### config.mk
export PLATFORM = asap7
export DESIGN_NAME = phase_slot_scheduler
export DESIGN_NICKNAME = d
export VERILOG_FILES = /design/src/rtl/phase_slot_scheduler_pkg.sv /design/src/rtl/phase_slot_scheduler_rr_arbiter.sv /design/src/rtl/phase_slot_scheduler.sv
export SDC_FILE = /design/constraint.sdc
export NUM_CORES = 1
export LEC_CHECK = 0
export CORE_ASPECT_RATIO = 0.75
export CORE_MARGIN = 1.2
export CORE_UTILIZATION = 40
export CORNER = BC
export CTS_CLUSTER_DIAMETER = 10
export DETAILED_ROUTE_END_ITERATION = 7
export DONT_BUFFER_PORTS = 1
export GPL_TIMING_DRIVEN = 0
export PLACE_DENSITY = 0.66
export SLEW_MARGIN = 20
export SYNTH_ARGS = -nofsm -noshare
export SYNTH_HDL_FRONTEND = slang
export SYNTH_HIERARCHICAL = 1
export SYNTH_MINIMUM_KEEP_SIZE = 0
export SYNTH_SLANG_ARGS = --single-unit
### constraint.sdc
# times in ps, capacitances in fF
create_clock -name clk_i -period 410 [get_ports clk_i]
set_clock_uncertainty 20 [all_clocks]
set_input_delay 82 -clock clk_i [delete_from_list [all_inputs] [get_ports clk_i]]
set_output_delay 82 -clock clk_i [all_outputs]
set_load 2 [all_outputs]
### src/rtl/phase_slot_scheduler_pkg.sv
// Shared types and helpers for the phase-locked slot scheduler.
package phase_slot_scheduler_pkg;

    typedef enum logic [1:0] {
        HUNT   = 2'd0,
        ACQ    = 2'd1,
        LOCKED = 2'd2
    } state_e;

    localparam int ERR_W = 8;

    function automatic int clog2(input int v);
        int r;
        r = 0;
        for (int i = 0; i < 31; i++) begin
            if ((1 << i) < v) r = i + 1;
        end
        return r;
    endfunction

endpackage

### src/rtl/phase_slot_scheduler_rr_arbiter.sv
// Cyclic first-set-bit arbiter starting at a pointer; reusable by other schedulers.
module rr_arbiter
    import phase_slot_scheduler_pkg::*;
#(
    parameter int NUM_REQ = 4,
    localparam int PW = (NUM_REQ > 1) ? clog2(NUM_REQ) : 1
) (
    input  logic [NUM_REQ-1:0] req_i,
    input  logic               en_i,
    input  logic [PW-1:0]      ptr_i,
    output logic [NUM_REQ-1:0] gnt_o,
    output logic [PW-1:0]      ptr_nxt_o
);

    logic found;

    // Two passes: indices at/after the pointer, then the wrapped ones.
    always_comb begin
        gnt_o     = '0;
        ptr_nxt_o = ptr_i;
        found     = 1'b0;
        for (int j = 0; j < NUM_REQ; j++) begin
            if (en_i && !found && j >= int'(ptr_i) && req_i[j]) begin
                found     = 1'b1;
                gnt_o[j]  = 1'b1;
                ptr_nxt_o = PW'((j + 1 == NUM_REQ) ? 0 : j + 1);
            end
        end
        for (int j = 0; j < NUM_REQ; j++) begin
            if (en_i && !found && j < int'(ptr_i) && req_i[j]) begin
                found     = 1'b1;
                gnt_o[j]  = 1'b1;
                ptr_nxt_o = PW'(j + 1);
            end
        end
    end

endmodule

### src/rtl/phase_slot_scheduler.sv
// Locks onto a periodic phase pulse, tracks the slot index and issues one
// round-robin grant per sync period at a fixed slot.
module phase_slot_scheduler
    import phase_slot_scheduler_pkg::*;
#(
    parameter int MULT       = 4,
    parameter int NUM_REQ    = 4,
    parameter int LOCK_COUNT = 3,
    parameter int GRANT_SLOT = 1,
    localparam int SW = clog2(MULT),
    localparam int PW = (NUM_REQ > 1) ? clog2(NUM_REQ) : 1
) (
    input  logic               clk_i,
    input  logic               rst_n_i,
    input  logic               phase_i,
    input  logic [NUM_REQ-1:0] req_i,
    output logic [NUM_REQ-1:0] gnt_o,
    output logic [SW-1:0]      slot_o,
    output logic               locked_o,
    output logic [ERR_W-1:0]   err_cnt_o
);

    state_e             state_q, state_d;
    logic [SW-1:0]      c_q, c_d, c_inc;
    logic [SW-1:0]      slot_q, slot_d;
    logic [3:0]         good_q, good_d, good_inc;
    logic [ERR_W-1:0]   err_q, err_d;
    logic               locked_q;
    logic [NUM_REQ-1:0] gnt_q, gnt_c;
    logic [PW-1:0]      ptr_q, ptr_nxt;
    logic               mismatch, arb_en;

    always_comb begin
        state_d  = state_q;
        good_d   = good_q;
        err_d    = err_q;
        good_inc = good_q + 4'd1;
        mismatch = phase_i ^ (c_q == '0);
        c_inc    = (c_q == SW'(MULT - 1)) ? '0 : c_q + SW'(1);
        unique case (state_q)
            HUNT: begin
                if (phase_i) begin
                    good_d  = 4'd1;
                    state_d = (LOCK_COUNT == 1) ? LOCKED : ACQ;
                end
            end
            ACQ: begin
                if (!mismatch) begin
                    if (phase_i) begin
                        good_d = good_inc;
                        if (good_inc == 4'(LOCK_COUNT)) state_d = LOCKED;
                    end
                end else if (phase_i) begin
                    good_d  = 4'd1;
                    state_d = (LOCK_COUNT == 1) ? LOCKED : ACQ;
                end else begin
                    good_d  = 4'd0;
                    state_d = HUNT;
                end
            end
            LOCKED: begin
                if (mismatch) begin
                    if (err_q != '1) err_d = err_q + 1'b1;
                    if (phase_i) begin
                        good_d  = 4'd1;
                        state_d = (LOCK_COUNT == 1) ? LOCKED : ACQ;
                    end else begin
                        good_d  = 4'd0;
                        state_d = HUNT;
                    end
                end
            end
            default: begin
                good_d  = 4'd0;
                state_d = HUNT;
            end
        endcase
        // Any phase pulse realigns so the following cycle is slot 1.
        c_d    = phase_i ? SW'(1) : ((state_d == HUNT) ? '0 : c_inc);
        slot_d = phase_i ? '0 : c_q;
        arb_en = (state_q == LOCKED) && !mismatch
                 && (slot_d == SW'(GRANT_SLOT));
    end

    rr_arbiter #(.NUM_REQ(NUM_REQ)) u_arb (
        .req_i    (req_i),
        .en_i     (arb_en),
        .ptr_i    (ptr_q),
        .gnt_o    (gnt_c),
        .ptr_nxt_o(ptr_nxt)
    );

    always_ff @(posedge clk_i or negedge rst_n_i) begin
        if (!rst_n_i) begin
            state_q  <= HUNT;
            c_q      <= '0;
            slot_q   <= '0;
            good_q   <= '0;
            err_q    <= '0;
            locked_q <= 1'b0;
            gnt_q    <= '0;
            ptr_q    <= '0;
        end else begin
            state_q  <= state_d;
            c_q      <= c_d;
            slot_q   <= slot_d;
            good_q   <= good_d;
            err_q    <= err_d;
            locked_q <= (state_d == LOCKED);
            gnt_q    <= gnt_c;
            ptr_q    <= ptr_nxt;
        end
    end

    assign gnt_o     = gnt_q;
    assign slot_o    = slot_q;
    assign locked_o  = locked_q;
    assign err_cnt_o = err_q;

endmodule

== Word-level counts from Yosys, hierarchy flattened ==
Index checks and enable logic that the tools add are counted.
Word-level totals
  input bits: 7
  output and inout port bits: 15
  register bits after elaboration: 25
  word-level logic and storage cells: 98
Operators by class
  eq/ne operators: 10
  bitwise gates (word level): 1
  add/subtract/negate cells: 3
  order comparisons: 6
  reduce and logical (&&, ||, !) cells: 34
  muxes and demuxes: 36
Operators by type and width (number)
  $mux W2: 16
  $logic_and A1 B1 Y1: 21
  $mux W4: 4
  $mux W1: 14
  $pmux W4 S3: 1
  $add A8 B1 Y8 const B: 1
  $ne A8 B8 Y1 const B: 1
  $logic_not A1 Y1: 7
  $reduce_bool A7 Y1: 1
  $eq A2 B2 Y1 const B: 3
  $logic_not A2 Y1: 3
  $pmux W2 S3: 1
  $reduce_and A3 Y1: 2
  $add A4 B1 Y4 const B: 1
  $eq A2 B1 Y1 const B: 2
  $eq A4 B2 Y1 const B: 1
  $ge A1 B2 Y1 const A: 2
  $lt A1 B2 Y1 const A: 2
  $ne A2 B2 Y1 const B: 2
  $ne A3 B3 Y1 const B: 1
  $add A2 B1 Y2 const B: 1
  $ge A2 B2 Y1 const A: 1
  $lt A2 B2 Y1 const A: 1
  $xor A1 B1 Y1: 1

== Depth between registers and ports, before layout ==
Gate-level depths: netlist of run 1.
  depth after elaboration: 37
  depth in mapped cells: 6
  mapped depth without buffers: 6

== By module ==
The synthesis of run 1 kept the hierarchy.
Modules (own cells, without submodules)
  phase_slot_scheduler: area each 18.006 um2, instances 1, cells an instance 121, sequential area each 9.098 um2
  rr_arbiter: area each 2.829 um2, instances 1, cells an instance 29, sequential area each 0.000 um2

== Worst setup path before layout of run 1 ==
OpenSTA, ideal clock, no wires.
  path kind: in2reg
  start point: in phase_i
  end point: reg ptr_q[0]
  setup time: 14.9 ps
  path buffers: 1
  data arrival time: 190.4 ps
  required time: 375.1 ps
  stages: 6
  setup slack: 184.7 ps
  cells stage by stage: BUFx4f NOR2x1 AND3x1 OAI21x1 AOI211x1 AO32x1
On the way
  elaborated cells between the ends (all ways): 44
  classes of those cells: eq/ne: 1; mux: 13; bitwise: 1; reduce/logical: 29
RTL lines
  start, declared: RTL line phase_slot_scheduler.sv:15  | input logic phase_i,
  $mux W2 *: RTL line phase_slot_scheduler.sv:80  | slot_d = phase_i ? '0 : c_q;
  net slot_d[0]: RTL line phase_slot_scheduler.sv:25  | logic [SW-1:0] slot_q, slot_d;
  $eq A2 B1 Y1 *: RTL line phase_slot_scheduler.sv:82  | && (slot_d == SW'(GRANT_SLOT));
  $logic_and A1 B1 Y1 *: RTL line phase_slot_scheduler.sv:82
  net arb_en: RTL line phase_slot_scheduler.sv:31  | logic mismatch, arb_en;
  $logic_and A1 B1 Y1 (2 in a row): RTL line phase_slot_scheduler_rr_arbiter.sv:23  | if (en_i && !found && j >= int'(ptr_i) && req_i[j]) begin
  $mux W1: RTL line phase_slot_scheduler_rr_arbiter.sv:23
  $logic_not A1 Y1: RTL line phase_slot_scheduler_rr_arbiter.sv:23
  [... 17 more ...]
  $mux W1: RTL line phase_slot_scheduler_rr_arbiter.sv:30  | if (en_i && !found && j < int'(ptr_i) && req_i[j]) begin
  $logic_not A1 Y1: RTL line phase_slot_scheduler_rr_arbiter.sv:30
  $logic_and A1 B1 Y1 (3 in a row): RTL line phase_slot_scheduler_rr_arbiter.sv:30
  $mux W1: RTL line phase_slot_scheduler_rr_arbiter.sv:30
  $logic_not A1 Y1: RTL line phase_slot_scheduler_rr_arbiter.sv:30
  $logic_and A1 B1 Y1 (3 in a row): RTL line phase_slot_scheduler_rr_arbiter.sv:30
  $mux W2 *: RTL line phase_slot_scheduler_rr_arbiter.sv:30
  net ptr_nxt[0]: RTL line phase_slot_scheduler.sv:30  | logic [PW-1:0] ptr_q, ptr_nxt;
  end signal, assigned: RTL line phase_slot_scheduler.sv:111  | ptr_q <= ptr_nxt;
  end, declared: RTL line phase_slot_scheduler.sv:30
The timed path passes the listed nets; every way through them passes the cells marked *.
A chain may end at the register's enable or synchronous reset.

==> results summary, run 1 <==
The run finished with clean final reports. The number of distinct library cells after synthesis is 35. Walking the worst path, the cells encountered are INVx2 -> AND2x2 -> AND3x1 -> OAI21x1 -> AOI211x1 -> AO32x1. Together, buffers and inverters on the worst path number 1. On the worst path, the slowest cell contributes a delay of 60 ps.

The count of nets after finishing came out at 187. The floorplan die width came out at 10.7 µm. Among cell families on the critical path, the largest total delay comes from simple AND/OR/NAND/NOR gates. The floorplan step defined a core boundary enclosing 49.1 µm². The yosys synthesis warning count is 33. The count of vias placed by the detailed router came out at 1441.

The count of maximum capacitance violations came out at 0. The post-route antenna net violation count is 0. The type of the worst min-delay path is primary input to async pin. The number of clock sinks came out at 24. By startpoint and endpoint, the worst setup path is classified as flop to flop. Data arrives at the worst endpoint at 243 ps. The required time at the worst-slack endpoint came out at 413 ps. The maximum count of clock buffers along a single path came out at 2. The routed wire length is 372 µm. The total overflow reported by the global router came out at 0. On the critical path, the stage with the largest delay is an instance of DFFASRHQNx1.

The portion of total power attributed to sequential cells came out at 0.462. The number of antenna diodes came out at 0. The post-cts resize count is 0.

Of the synthesized area, sequential elements account for 0.437. The switching part of the total power is 0.393. In this run, CTS created clock tree buffers numbering 3. The final hold violation count is 0.

In this run the mean area of a mapped cell was 0.139 µm². The first routing iteration left 35 violations. The highest attainable clock frequency is 4170 MHz. Setup repair after global routing left no endpoint under its margin.

The total DRC errors in the routed layout is 0. The top-level I/O count came out at 22. The wire length of the first global-routing pass came out at 601 µm. The maximum vdd drop is 3.14 mV.

The count of input and output buffers is 0. The detailed placer's ending HPWL is 282 µm. For this run, the total global-route usage over all layers was measured as 0.0489. The max-slew violation count came to 0.

After synthesis, the share of flip-flops with an asynchronous set or reset is 1.00. In the post-route analysis, the smallest setup slack over all paths is 170 ps. At the pin with the least slew margin, the transition time is 45.5 ps. The worst-case hold slack is 3.49 ps. The first-pass iteration count of the detailed router is 4. The number of global-route vias before repair is 1320. The vias per cell is 6.46. Clock-pin slew was measured on the worst setup and hold paths at 31 ps.

The maximum level of the CTS H-tree is 1. The setup violation total in the final timing report is 0. The final weighted congestion in routability-driven placement is 0.514. At the later pin of the worst-skew pair, clock insertion delay measures 37 ps. The cell sitting at the root of the clock tree is a BUFx2.

The most used flip-flop cell after synthesis is DFFASRHQNx1. The average wire length per cell after detail routing came out at 1.67 µm. Counting flops and latches in the post-synthesis netlist gives 24. The share of total power dissipated in combinational logic is 0.343. The relative slew slack came out at 0.858. In this run the static leakage power is 11.8 nW. The cell area after synthesis came out at 20.8 µm².

The synthesis-to-layout area growth is 13.1%. The worst setup path is launched from a flop. The final period demand of the worst path is 240 ps. The total negative setup slack came out at 0 ps.

The ratio of cells with drive above 1 in the final layout came out at 0.184. The worst setup path is captured at a flop. The placement-stage worst setup slack is 173 ps.

Entering global routing, the biggest net connects 25 pins. The total instance count after detailed placement is 217. Total power for the finished layout comes to 0.201 mW. The final cell count without fillers is 223.

The clock share of power is 0.194. The die covers 92.8 µm². Post-CTS timing repair inserted 0 buffers for setup.

TritonCTS built the clock tree. For this configuration, the core starts out at a cell density of 0.425. Along the worst path, the maximum fanout reaches 9. The power density normalized to cell area came out at 8530 nW/µm².

Synthesis produced a netlist whose cell count is 150. The internal power contribution is 0.122 mW. The floorplan step set the die height to 8.65 µm. The number of core rows came out at 22.

The switching power is 0.0789 mW. Of the available clock period, the critical path in the final layout requires 0.585.
[path summary, 6_finish.rpt]
kind	from	endpoint	slack, ps	cells past startpoint
worst max-delay path	locked_o$_DFF_PN0_	gnt_o[2]$_DFF_PN0_	170	6
worst min-delay path	rst_n_i	err_cnt_o[2]$_DFFE_PN0P_	3	0
worst max register to register	locked_o$_DFF_PN0_	gnt_o[2]$_DFF_PN0_	170	6
worst min register to register	err_cnt_o[7]$_DFFE_PN0P_	err_cnt_o[7]$_DFFE_PN0P_	23	1
max in group asynchronous	rst_n_i	err_cnt_o[0]$_DFFE_PN0P_	339	1
min in group clk_i	req_i[0]	gnt_o[0]$_DFF_PN0_	20	1
[per-layer routing]
layer,GRT usage,wire (µm),vias up
M4,0.0249,39,12
M6,0,0,0
M5,0.0103,11,0
M2,0.114,149,809
M3,0.0907,172,77
M1,-,-,543
M7,0,0,-
[cells in the final DEF (no fill, tap or decap), types with 2 or more instances in the layout]
master and count:
TIEHIx1 24, AND3x1 7, OA211x2 4, XNOR2x1 4, OR3x1 5, AND4x1 4
INVx1 28, AO32x1 2, NOR2x1 13, AO21x1 8, DFFASRHQNx1 24, NAND2x1 4
OR5x1 3, INVx3 2, AOI211x1 2, OA21x2 3, AOI21x1 3, OR4x1 3
OR2x2 2, AND2x2 8, OAI21x1 2, AND5x1 3, BUFx2 5, AO221x1 4
[worst reg2reg max path: stages (launching register included)]
cell and delay, ps:
DFFASRHQNx1 60, INVx2 26, AND2x2 27, AND3x1 33, OAI21x1 18, AOI211x1 21, AO32x1 22
[cell usage after synthesis, drive strengths merged (3+ instances only)]
| library cell | n | area (µm²) |
|---|---|---|
| AND2 | 9 | 0.846 |
| AND3 | 7 | 0.612 |
| AND4 | 4 | 0.408 |
| AND5 | 3 | 0.350 |
| AO21 | 9 | 0.802 |
| AO221 | 4 | 0.583 |
| AOI21 | 3 | 0.350 |
| DFFASRHQN | 24 | 9.10 |
| INV | 30 | 1.36 |
| NAND2 | 4 | 0.350 |
| NOR2 | 13 | 1.14 |
| OA21 | 3 | 0.306 |
| OA211 | 4 | 0.467 |
| OR3 | 5 | 0.437 |
| OR4 | 3 | 0.306 |
| OR5 | 3 | 0.350 |
| XNOR2 | 5 | 0.860 |
[registers in the layout (all words and copies together) (netlist names)]
name / cells
ptr_q: 2
gnt_o: 4
state_q: 1
locked_o: 1
err_cnt_o: 8
c_q: 2
good_q: 4
slot_o: 2
[per-stage QoR]
stage | instance area, µm² | util
6_report | 23.6 | 0.480
5_1_grt | 23.6 | 0.480
4_1_cts | 23.4 | 0.477
3_5_place_dp | 23.1 | 0.471
3_3_place_gp | 23.1 | 0.471
2_1_floorplan | 21.8 | -
[power groups by stage]
| stage | Sequential [mW] | Combinational (mW) | Clock [mW] |
|---|---|---|---|
| finish | 0.0929 | 0.0690 | 0.0390 |
| global route | 0.0940 | 0.0734 | 0.0428 |
| CTS | 0.0929 | 0.0681 | 0.0404 |
| detailed placement | 0.0951 | 0.0678 | 0 |
| global placement | 0.0947 | 0.0670 | 0 |
| floorplan | 0.0936 | 0.0626 | 0 |
[area by class of cell]
| class | count | area (µm²) |
|---|---|---|
| fill | 261 | 25.5 |
| multi-input combinational | 93 | 10.1 |
| sequential | 24 | 9.10 |
| inverter | 30 | 1.36 |
| tap | 44 | 1.28 |
| tie | 24 | 1.05 |
| buffer | 2 | 0.262 |
| clock buffer | 3 | 0.219 |
| timing repair buffer | 2 | 0.146 |
| clock inverter | 1 | 0.0729 |
[repair_timing]
item                       in CTS  in global routing
setup endpoints to repair       0                  0
hold buffers                    0                  2
hold endpoints to repair        0                  6
[kinds of logic (layout without fill, tap and decap cells)]
logic type      Yosys count  count (layout)  synth area share
compound gates           33              33             0.190
xor+xnor                  6               6            0.0490
fa+ha+maj                 1               1           0.00630
buf+inv                  32              38            0.0777
flops                    24              24             0.437
other cells               1              24           0.00210
simple gates             53              53             0.239
No activity file was read; power rests on OpenSTA's default activity.
==> inputs of run 2 (changes only) <==
- PLACE_DENSITY: 0.66 -> 0.68
- clock period: 410 -> 220 ps (I/O delays scaled with it)
==> run 2 against run 1 <==
  * Final cell count increased by 4.9%
  * Die area unchanged
  * Critical path depth unchanged
  * Maximum frequency increased by 13%
==> results summary, run 2 (synthesis results as in run 1) <==
The global routing M4 resource utilization is 0.0231. For this run, the total global-route usage over all layers was measured as 0.0509. Including well taps, the total number of placed cells is 217. In the final timing run, aggregate negative setup slack is 0 ps. The total DRC errors in the routed layout came out at 0. The wire length of the first global-routing pass came out at 630 µm. The buffer type at the clock tree root is BUFx2. The post-route antenna net violation count is 0.

The power density normalized to cell area is 15700 nW/µm². In the layout the commonest cells are INVx1 (29), DFFASRHQNx1 (24), TIEHIx1 (24). The slack of the worst reg-to-reg path came out at 8 ps.

Port buffering added 0 buffers. The worst-case IR drop observed on VDD is 5.34 mV. The final cell count without fillers came out at 234. The vertical die dimension is 8.65 µm.

The largest net degree at the start of global routing came out at 25. The M2 track demand over resource in global routing came out at 0.117. The floorplan step defined a die boundary enclosing 92.8 µm². The tool flagged a number of max-cap violations equal to 0. The type of the worst min-delay path is primary input to flop. 22 I/O pins were placed. The reported leakage power is 12.6 nW. The worst-path maximum fanout is 7.

For the worst-skew pair, the clock arrives at the later sink with an insertion delay of 37 ps. The max-slew violation count is 0. After the last flow step, the layout net total stands at 198. The flip-flop count of the largest register after layout is 8.

The first-pass iteration count of the detailed router came out at 2. The highest attainable clock frequency is 4710 MHz. After clock tree synthesis, the clock-pin slew on the worst setup and hold paths is 32 ps.

The TritonCTS clock tree is done. The worst hold path begins at req_i[2]. The run finished with clean final reports. The floorplan step set the die width to 10.7 µm. The routed layout has 1512 vias.

Row generation in the floorplan step produced 22 rows. The longest clock path from root to sink contains 2 buffers. The effective utilization at floorplan is 0.425. The worst-case hold slack came out at 2.05 ps. The maximum level of the CTS H-tree is 1. The worst setup path is captured at a flop. Summed over all layers, the routed wires come to 371 µm. The length in cells of the worst reg-to-reg path came out at 6. The M3 routing resource usage after global routing is 0.0967.

Leaving out fill and tap cells, the most frequent cell in the layout is INVx1. The category of the most critical setup path is flop to flop. The final period demand of the worst path came out at 212 ps. The area of the core region came out at 49.1 µm².

The number of antenna diodes in the final layout is 0. Setup repair after global routing left no endpoint under its margin. The detailed placer's ending HPWL is 280 µm.

The starting DRC count in detailed routing is 19. The vias per cell is 6.46. The number of clock sinks came out at 24. For hold timing, the worst endpoint is ptr_q[1]$_DFF_PN0_.

The arrival time of data at the critical path endpoint came out at 216 ps. The global routing stage identified its most utilized layer as M2. Dividing the detail-routed wire length by the instance count gives 1.59 µm. The worst setup path is launched from a flop. The total clock buffers created by CTS is 3. The ratio of cells with drive above 1 in the final layout is 0.232. The total power draw came out at 0.384 mW. The required time at the worst-slack endpoint is 224 ps. The number of global-route vias before repair came out at 1396. The relative slew slack is 0.759. The endpoint identified for the worst register-to-register timing path is gnt_o[2]$_DFF_PN0_.

The setup violation total in the final timing report is 0. The number of cells traversed by the worst hold path is 2. The final hold violation count came to 0. The worst register-to-register path begins at locked_o$_DFF_PN0_. The synthesis-to-layout area growth is 17.4%. The final weighted congestion in routability-driven placement is 0.515. The total overflow reported by the global router is 0. Of the available clock period, the critical path in the final layout requires 0.966. The worst-margin pin slew is 77.0 ps.
==> run 2: changes by cell type in the layout (fill, tap and decap cells not counted), sizes merged <==
cell / previous run / this run
BUF: 7 / 17
INV: 31 / 32
==> run 2: what timing repair did <==
item,4_1_cts,5_1_grt
hold buffers,9,1
setup endpoints to repair,6,3
pin swaps,0,1
setup buffers,1,1
gates resized for setup,2,1
gates cloned,0,1
endpoints found under the hold margin,32,1
==> run 2: how the worst max path moves through the flow <==
stage	startpoint	endpoint	slack (ps)	depth (start not counted)
after floorplan	locked_o$_DFF_PN0_	ptr_q[0]$_DFF_PN0_	4	6
after global placement	locked_o$_DFF_PN0_	ptr_q[0]$_DFF_PN0_	-13	6
after detailed placement	locked_o$_DFF_PN0_	ptr_q[0]$_DFF_PN0_	-14	6
after CTS	locked_o$_DFF_PN0_	gnt_o[2]$_DFF_PN0_	3	6
after global routing	locked_o$_DFF_PN0_	gnt_o[2]$_DFF_PN0_	0.3	6
final	locked_o$_DFF_PN0_	gnt_o[2]$_DFF_PN0_	8	6
==> run 2: per-layer routing <==
metal | routed length (µm) | vias up
M7 | 0 | -
M6 | 0 | 0
M5 | 12 | 0
M4 | 42 | 12
M3 | 174 | 96
M2 | 141 | 838
M1 | - | 566
==> run 2: cell type report <==
class	count	area, µm²
sequential	24	9.10
timing repair buffer	12	0.904
buffer	2	0.262
clock inverter	1	0.0729
inverter	30	1.37
multi-input combinational	93	10.1
tap	44	1.28
fill	264	24.6
timing repair inverter	1	0.0437
clock buffer	3	0.219
tie	24	1.05
==> run 2: worst max-delay path, cell delays in order (launching register included) <==
cell	delay [ps]
DFFASRHQNx1	56
INVx3	16
AND2x4	20
AND3x2	28
OAI21x1	15
AOI211x1	20
AO32x1	22
==> run 2: per-stage QoR <==
| step | setup WS [ps] | util | area, µm² |
|---|---|---|---|
| after floorplan | 3.92 | - | 21.8 |
| after global placement | -12.7 | 0.471 | 23.1 |
| after detailed placement | -14.2 | 0.471 | 23.1 |
| after CTS | 3.46 | 0.493 | 24.2 |
| after global routing | 0.327 | 0.498 | 24.5 |
| final | 7.54 | 0.498 | 24.5 |
==> run 2: power by group <==
group	internal [mW]	leakage, nW	total, mW	switching [mW]
logic	0.0607	9.69	0.137	0.0765
clock network	0.0214	0.179	0.0736	0.0522
registers	0.149	2.72	0.173	0.0246
==> inputs of run 3 (changes only) <==
- CELL_PAD_IN_SITES_DETAIL_PLACEMENT: default -> 0
- CELL_PAD_IN_SITES_GLOBAL_PLACEMENT: default -> 1
- PLACE_DENSITY: 0.68 -> 0.79
==> run 3 against run 2 <==
  * Worst setup slack improved by 1.8 ps
  * Power shrank 0.18%
  * Core utilization is 0.18 points higher
  * Final cell count rose by 0.85%
  * Combinational power is essentially flat
  * Maximum frequency is 0.84% higher
  * Sequential cell count stayed put
  * Global-route usage increased by 0.12 points
  * Clock-buffer cell count unchanged
  * Sequential power about the same
  * Register-to-register slack improved by 2 ps
  * First-iteration DRC count grew to 2.9 times the previous value
  * Critical path type unchanged
==> results summary, run 3 (synthesis results as in run 1) <==
The number of antenna diodes is 0. The wire length of the first global-routing pass is 640 µm. In the layout the commonest cells are INVx1 (29), DFFASRHQNx1 (24), TIEHIx1 (24).

The floorplan step set the die height to 8.65 µm. The total DRC errors in the routed layout came out at 0. Of the total power, the share spent switching nets is 0.397. The starting DRC count in detailed routing is 56. The highest attainable clock frequency came out at 4750 MHz. The largest net degree at the start of global routing is 25. The worst hold path terminates at ptr_q[1]$_DFF_PN0_. The vias per cell came out at 6.30.

The final worst-path cycle share is 0.958. The maximum level of the CTS H-tree is 1. The critical path is of the flop to flop type. The die is 10.7 µm wide. Internal power comes to 0.231 mW.

The cell sitting at the root of the clock tree is a BUFx2. Setup violations remaining at the end of the flow were counted as 0. Setup repair after global routing left no endpoint under its margin. The maximum vdd drop came out at 4.75 mV. The minimum setup slack in the final design is 9.31 ps. The effective utilization at floorplan is 0.425. Summed over all nets, the switching power comes to 0.152 mW. The area of the core region came out at 49.1 µm². The worst register-to-register path has a depth of 6. The reported leakage power is 12.6 nW. The first-pass iteration count of the detailed router is 3. At the end of routability-driven placement, the weighted congestion stood at 0.540. The TritonCTS clock tree is done. The placement-stage worst setup slack came out at -13.5 ps. The overall global routing resource usage came out at 0.0520. Summed over all layers, the routed wires come to 385 µm. The final hold violation count is 0.

The synthesis-to-layout area growth is 17.8%. The share of total power dissipated in combinational logic is 0.359. STA classifies the critical path endpoint as a flop. The total instance count after detailed placement came out at 217. In this run the critical register-to-register path is launched from locked_o$_DFF_PN0_. Summing over every cut layer, the via total after detailed routing is 1487. The detailed placer's ending HPWL is 283 µm.

Data on the critical path is required at its endpoint by 224 ps. 22 I/O pins were placed. The arrival time of data at the critical path endpoint came out at 215 ps. The ratio of cells with drive above 1 in the final layout is 0.240. The maximum count of clock buffers along a single path is 2. The number of global-route vias before repair is 1343. The critical path launch point type is a flop.

In this run the tool buffered the top-level ports with 0 buffer cells. The number of clock sinks is 24. For this run, the number of standard cells in the final layout without fillers is 236. The library cell used most frequently in the layout, excluding fill and tap cells, is INVx1.

In this run the register-to-register setup slack is 9 ps. The startpoint identified for the worst hold timing path is req_i[1]. The average wire length per cell after detail routing is 1.63 µm. The number of core rows came out at 22. The count of maximum capacitance violations came out at 0. The portion of total power attributed to sequential cells is 0.452.

Along the worst path, the maximum fanout reaches 7. The worst-margin pin slew is 77.0 ps. The type of the worst min-delay path is primary input to flop.

The clock input transition at the sequential cells of the worst setup and hold paths is 29 ps. Power spread over the standard cell area amounts to 15600 nW/µm². The share of total power dissipated in the clock network is 0.189. The critical path starts at locked_o$_DFF_PN0_. After global routing the overflow that remains totals 0.

The run finished with clean final reports. At the end of the flow, the number of nets in the layout was 200. The worst register-to-register path ends at gnt_o[2]$_DFF_PN0_. The max-slew violation count came out at 0.

The worst-skew pair later-pin latency came out at 36 ps. The number of cells traversed by the worst hold path is 2. The final period demand of the worst path is 211 ps. The post-route antenna net violation count is 0. The register with the most flip-flops in the layout has 8 of them. The total clock buffers created by CTS is 3. The die outline area is 92.8 µm². Measured against its own limit, the worst slew margin works out to 0.759.
-- run 3: cell types whose count changed in the layout (fill, tap and decap cells not counted), sizes merged --
cell / previous run / this run
BUF: 17 / 19
-- run 3: critical path, cell delays in order, from the launching register on --
cell and delay (ps):
DFFASRHQNx1 53, INVx3 15, AND2x2 24, AND3x2 30, OAI21x1 15, AOI211x1 19
AO32x1 22
-- run 3: final cells by class --
type,count,area (µm²)
Buffer,2,0.262
Fill cell,252,24.5
Sequential cell,24,9.10
Timing Repair inverter,1,0.0437
Inverter,30,1.37
Tap cell,44,1.28
Tie cell,24,1.05
Timing Repair Buffer,14,1.05
Multi-Input combinational cell,93,10.1
Clock inverter,1,0.0729
Clock buffer,3,0.219
-- run 3: metal layers --
layer | wire, µm | up-vias | GRT usage
M1 | - | 571 | -
M2 | 160 | 824 | 0.126
M3 | 175 | 77 | 0.0954
M4 | 35 | 15 | 0.0222
M5 | 13 | 0 | 0.0116
M6 | 0 | 0 | 0
M7 | 0 | - | 0
-- run 3: per-stage QoR --
stage	TNS [ps]	hold slack, ps	utilization	area (µm²)	power, mW
after floorplan	0	7.10	-	21.8	0.291
after global placement	-43.5	7.70	0.471	23.1	0.302
after detailed placement	-53.4	7.75	0.471	23.1	0.304
after CTS	0	0.566	0.494	24.3	0.385
after global routing	0	0.0600	0.500	24.5	0.402
final	0	2.52	0.500	24.5	0.383
-- run 3: how the worst max path moves through the flow --
stage	end	slack (ps)	depth (start not counted)
floorplan	ptr_q[0]$_DFF_PN0_	4	6
global placement	ptr_q[0]$_DFF_PN0_	-12	6
detailed placement	ptr_q[0]$_DFF_PN0_	-14	6
CTS	gnt_o[2]$_DFF_PN0_	5	6
global route	ptr_q[0]$_DFF_PN0_	2	5
finish	gnt_o[2]$_DFF_PN0_	9	6
-- run 3: repair_timing --
item                                    4_1_cts  5_1_grt
endpoints found under the hold margin        32        2
gates resized for setup                       2        0
gates cloned                                  0        1
endpoints found under the setup margin        6        2
setup buffers                                 1        1
hold buffers                                 10        2
-- run 3: power by group through the flow --
stage | sequential, mW | combinational [mW] | clock, mW
6_report | 0.173 | 0.138 | 0.0724
5_1_grt | 0.175 | 0.146 | 0.0807
4_1_cts | 0.173 | 0.136 | 0.0752
3_5_place_dp | 0.178 | 0.126 | 0
3_3_place_gp | 0.177 | 0.125 | 0
2_1_floorplan | 0.174 | 0.117 | 0
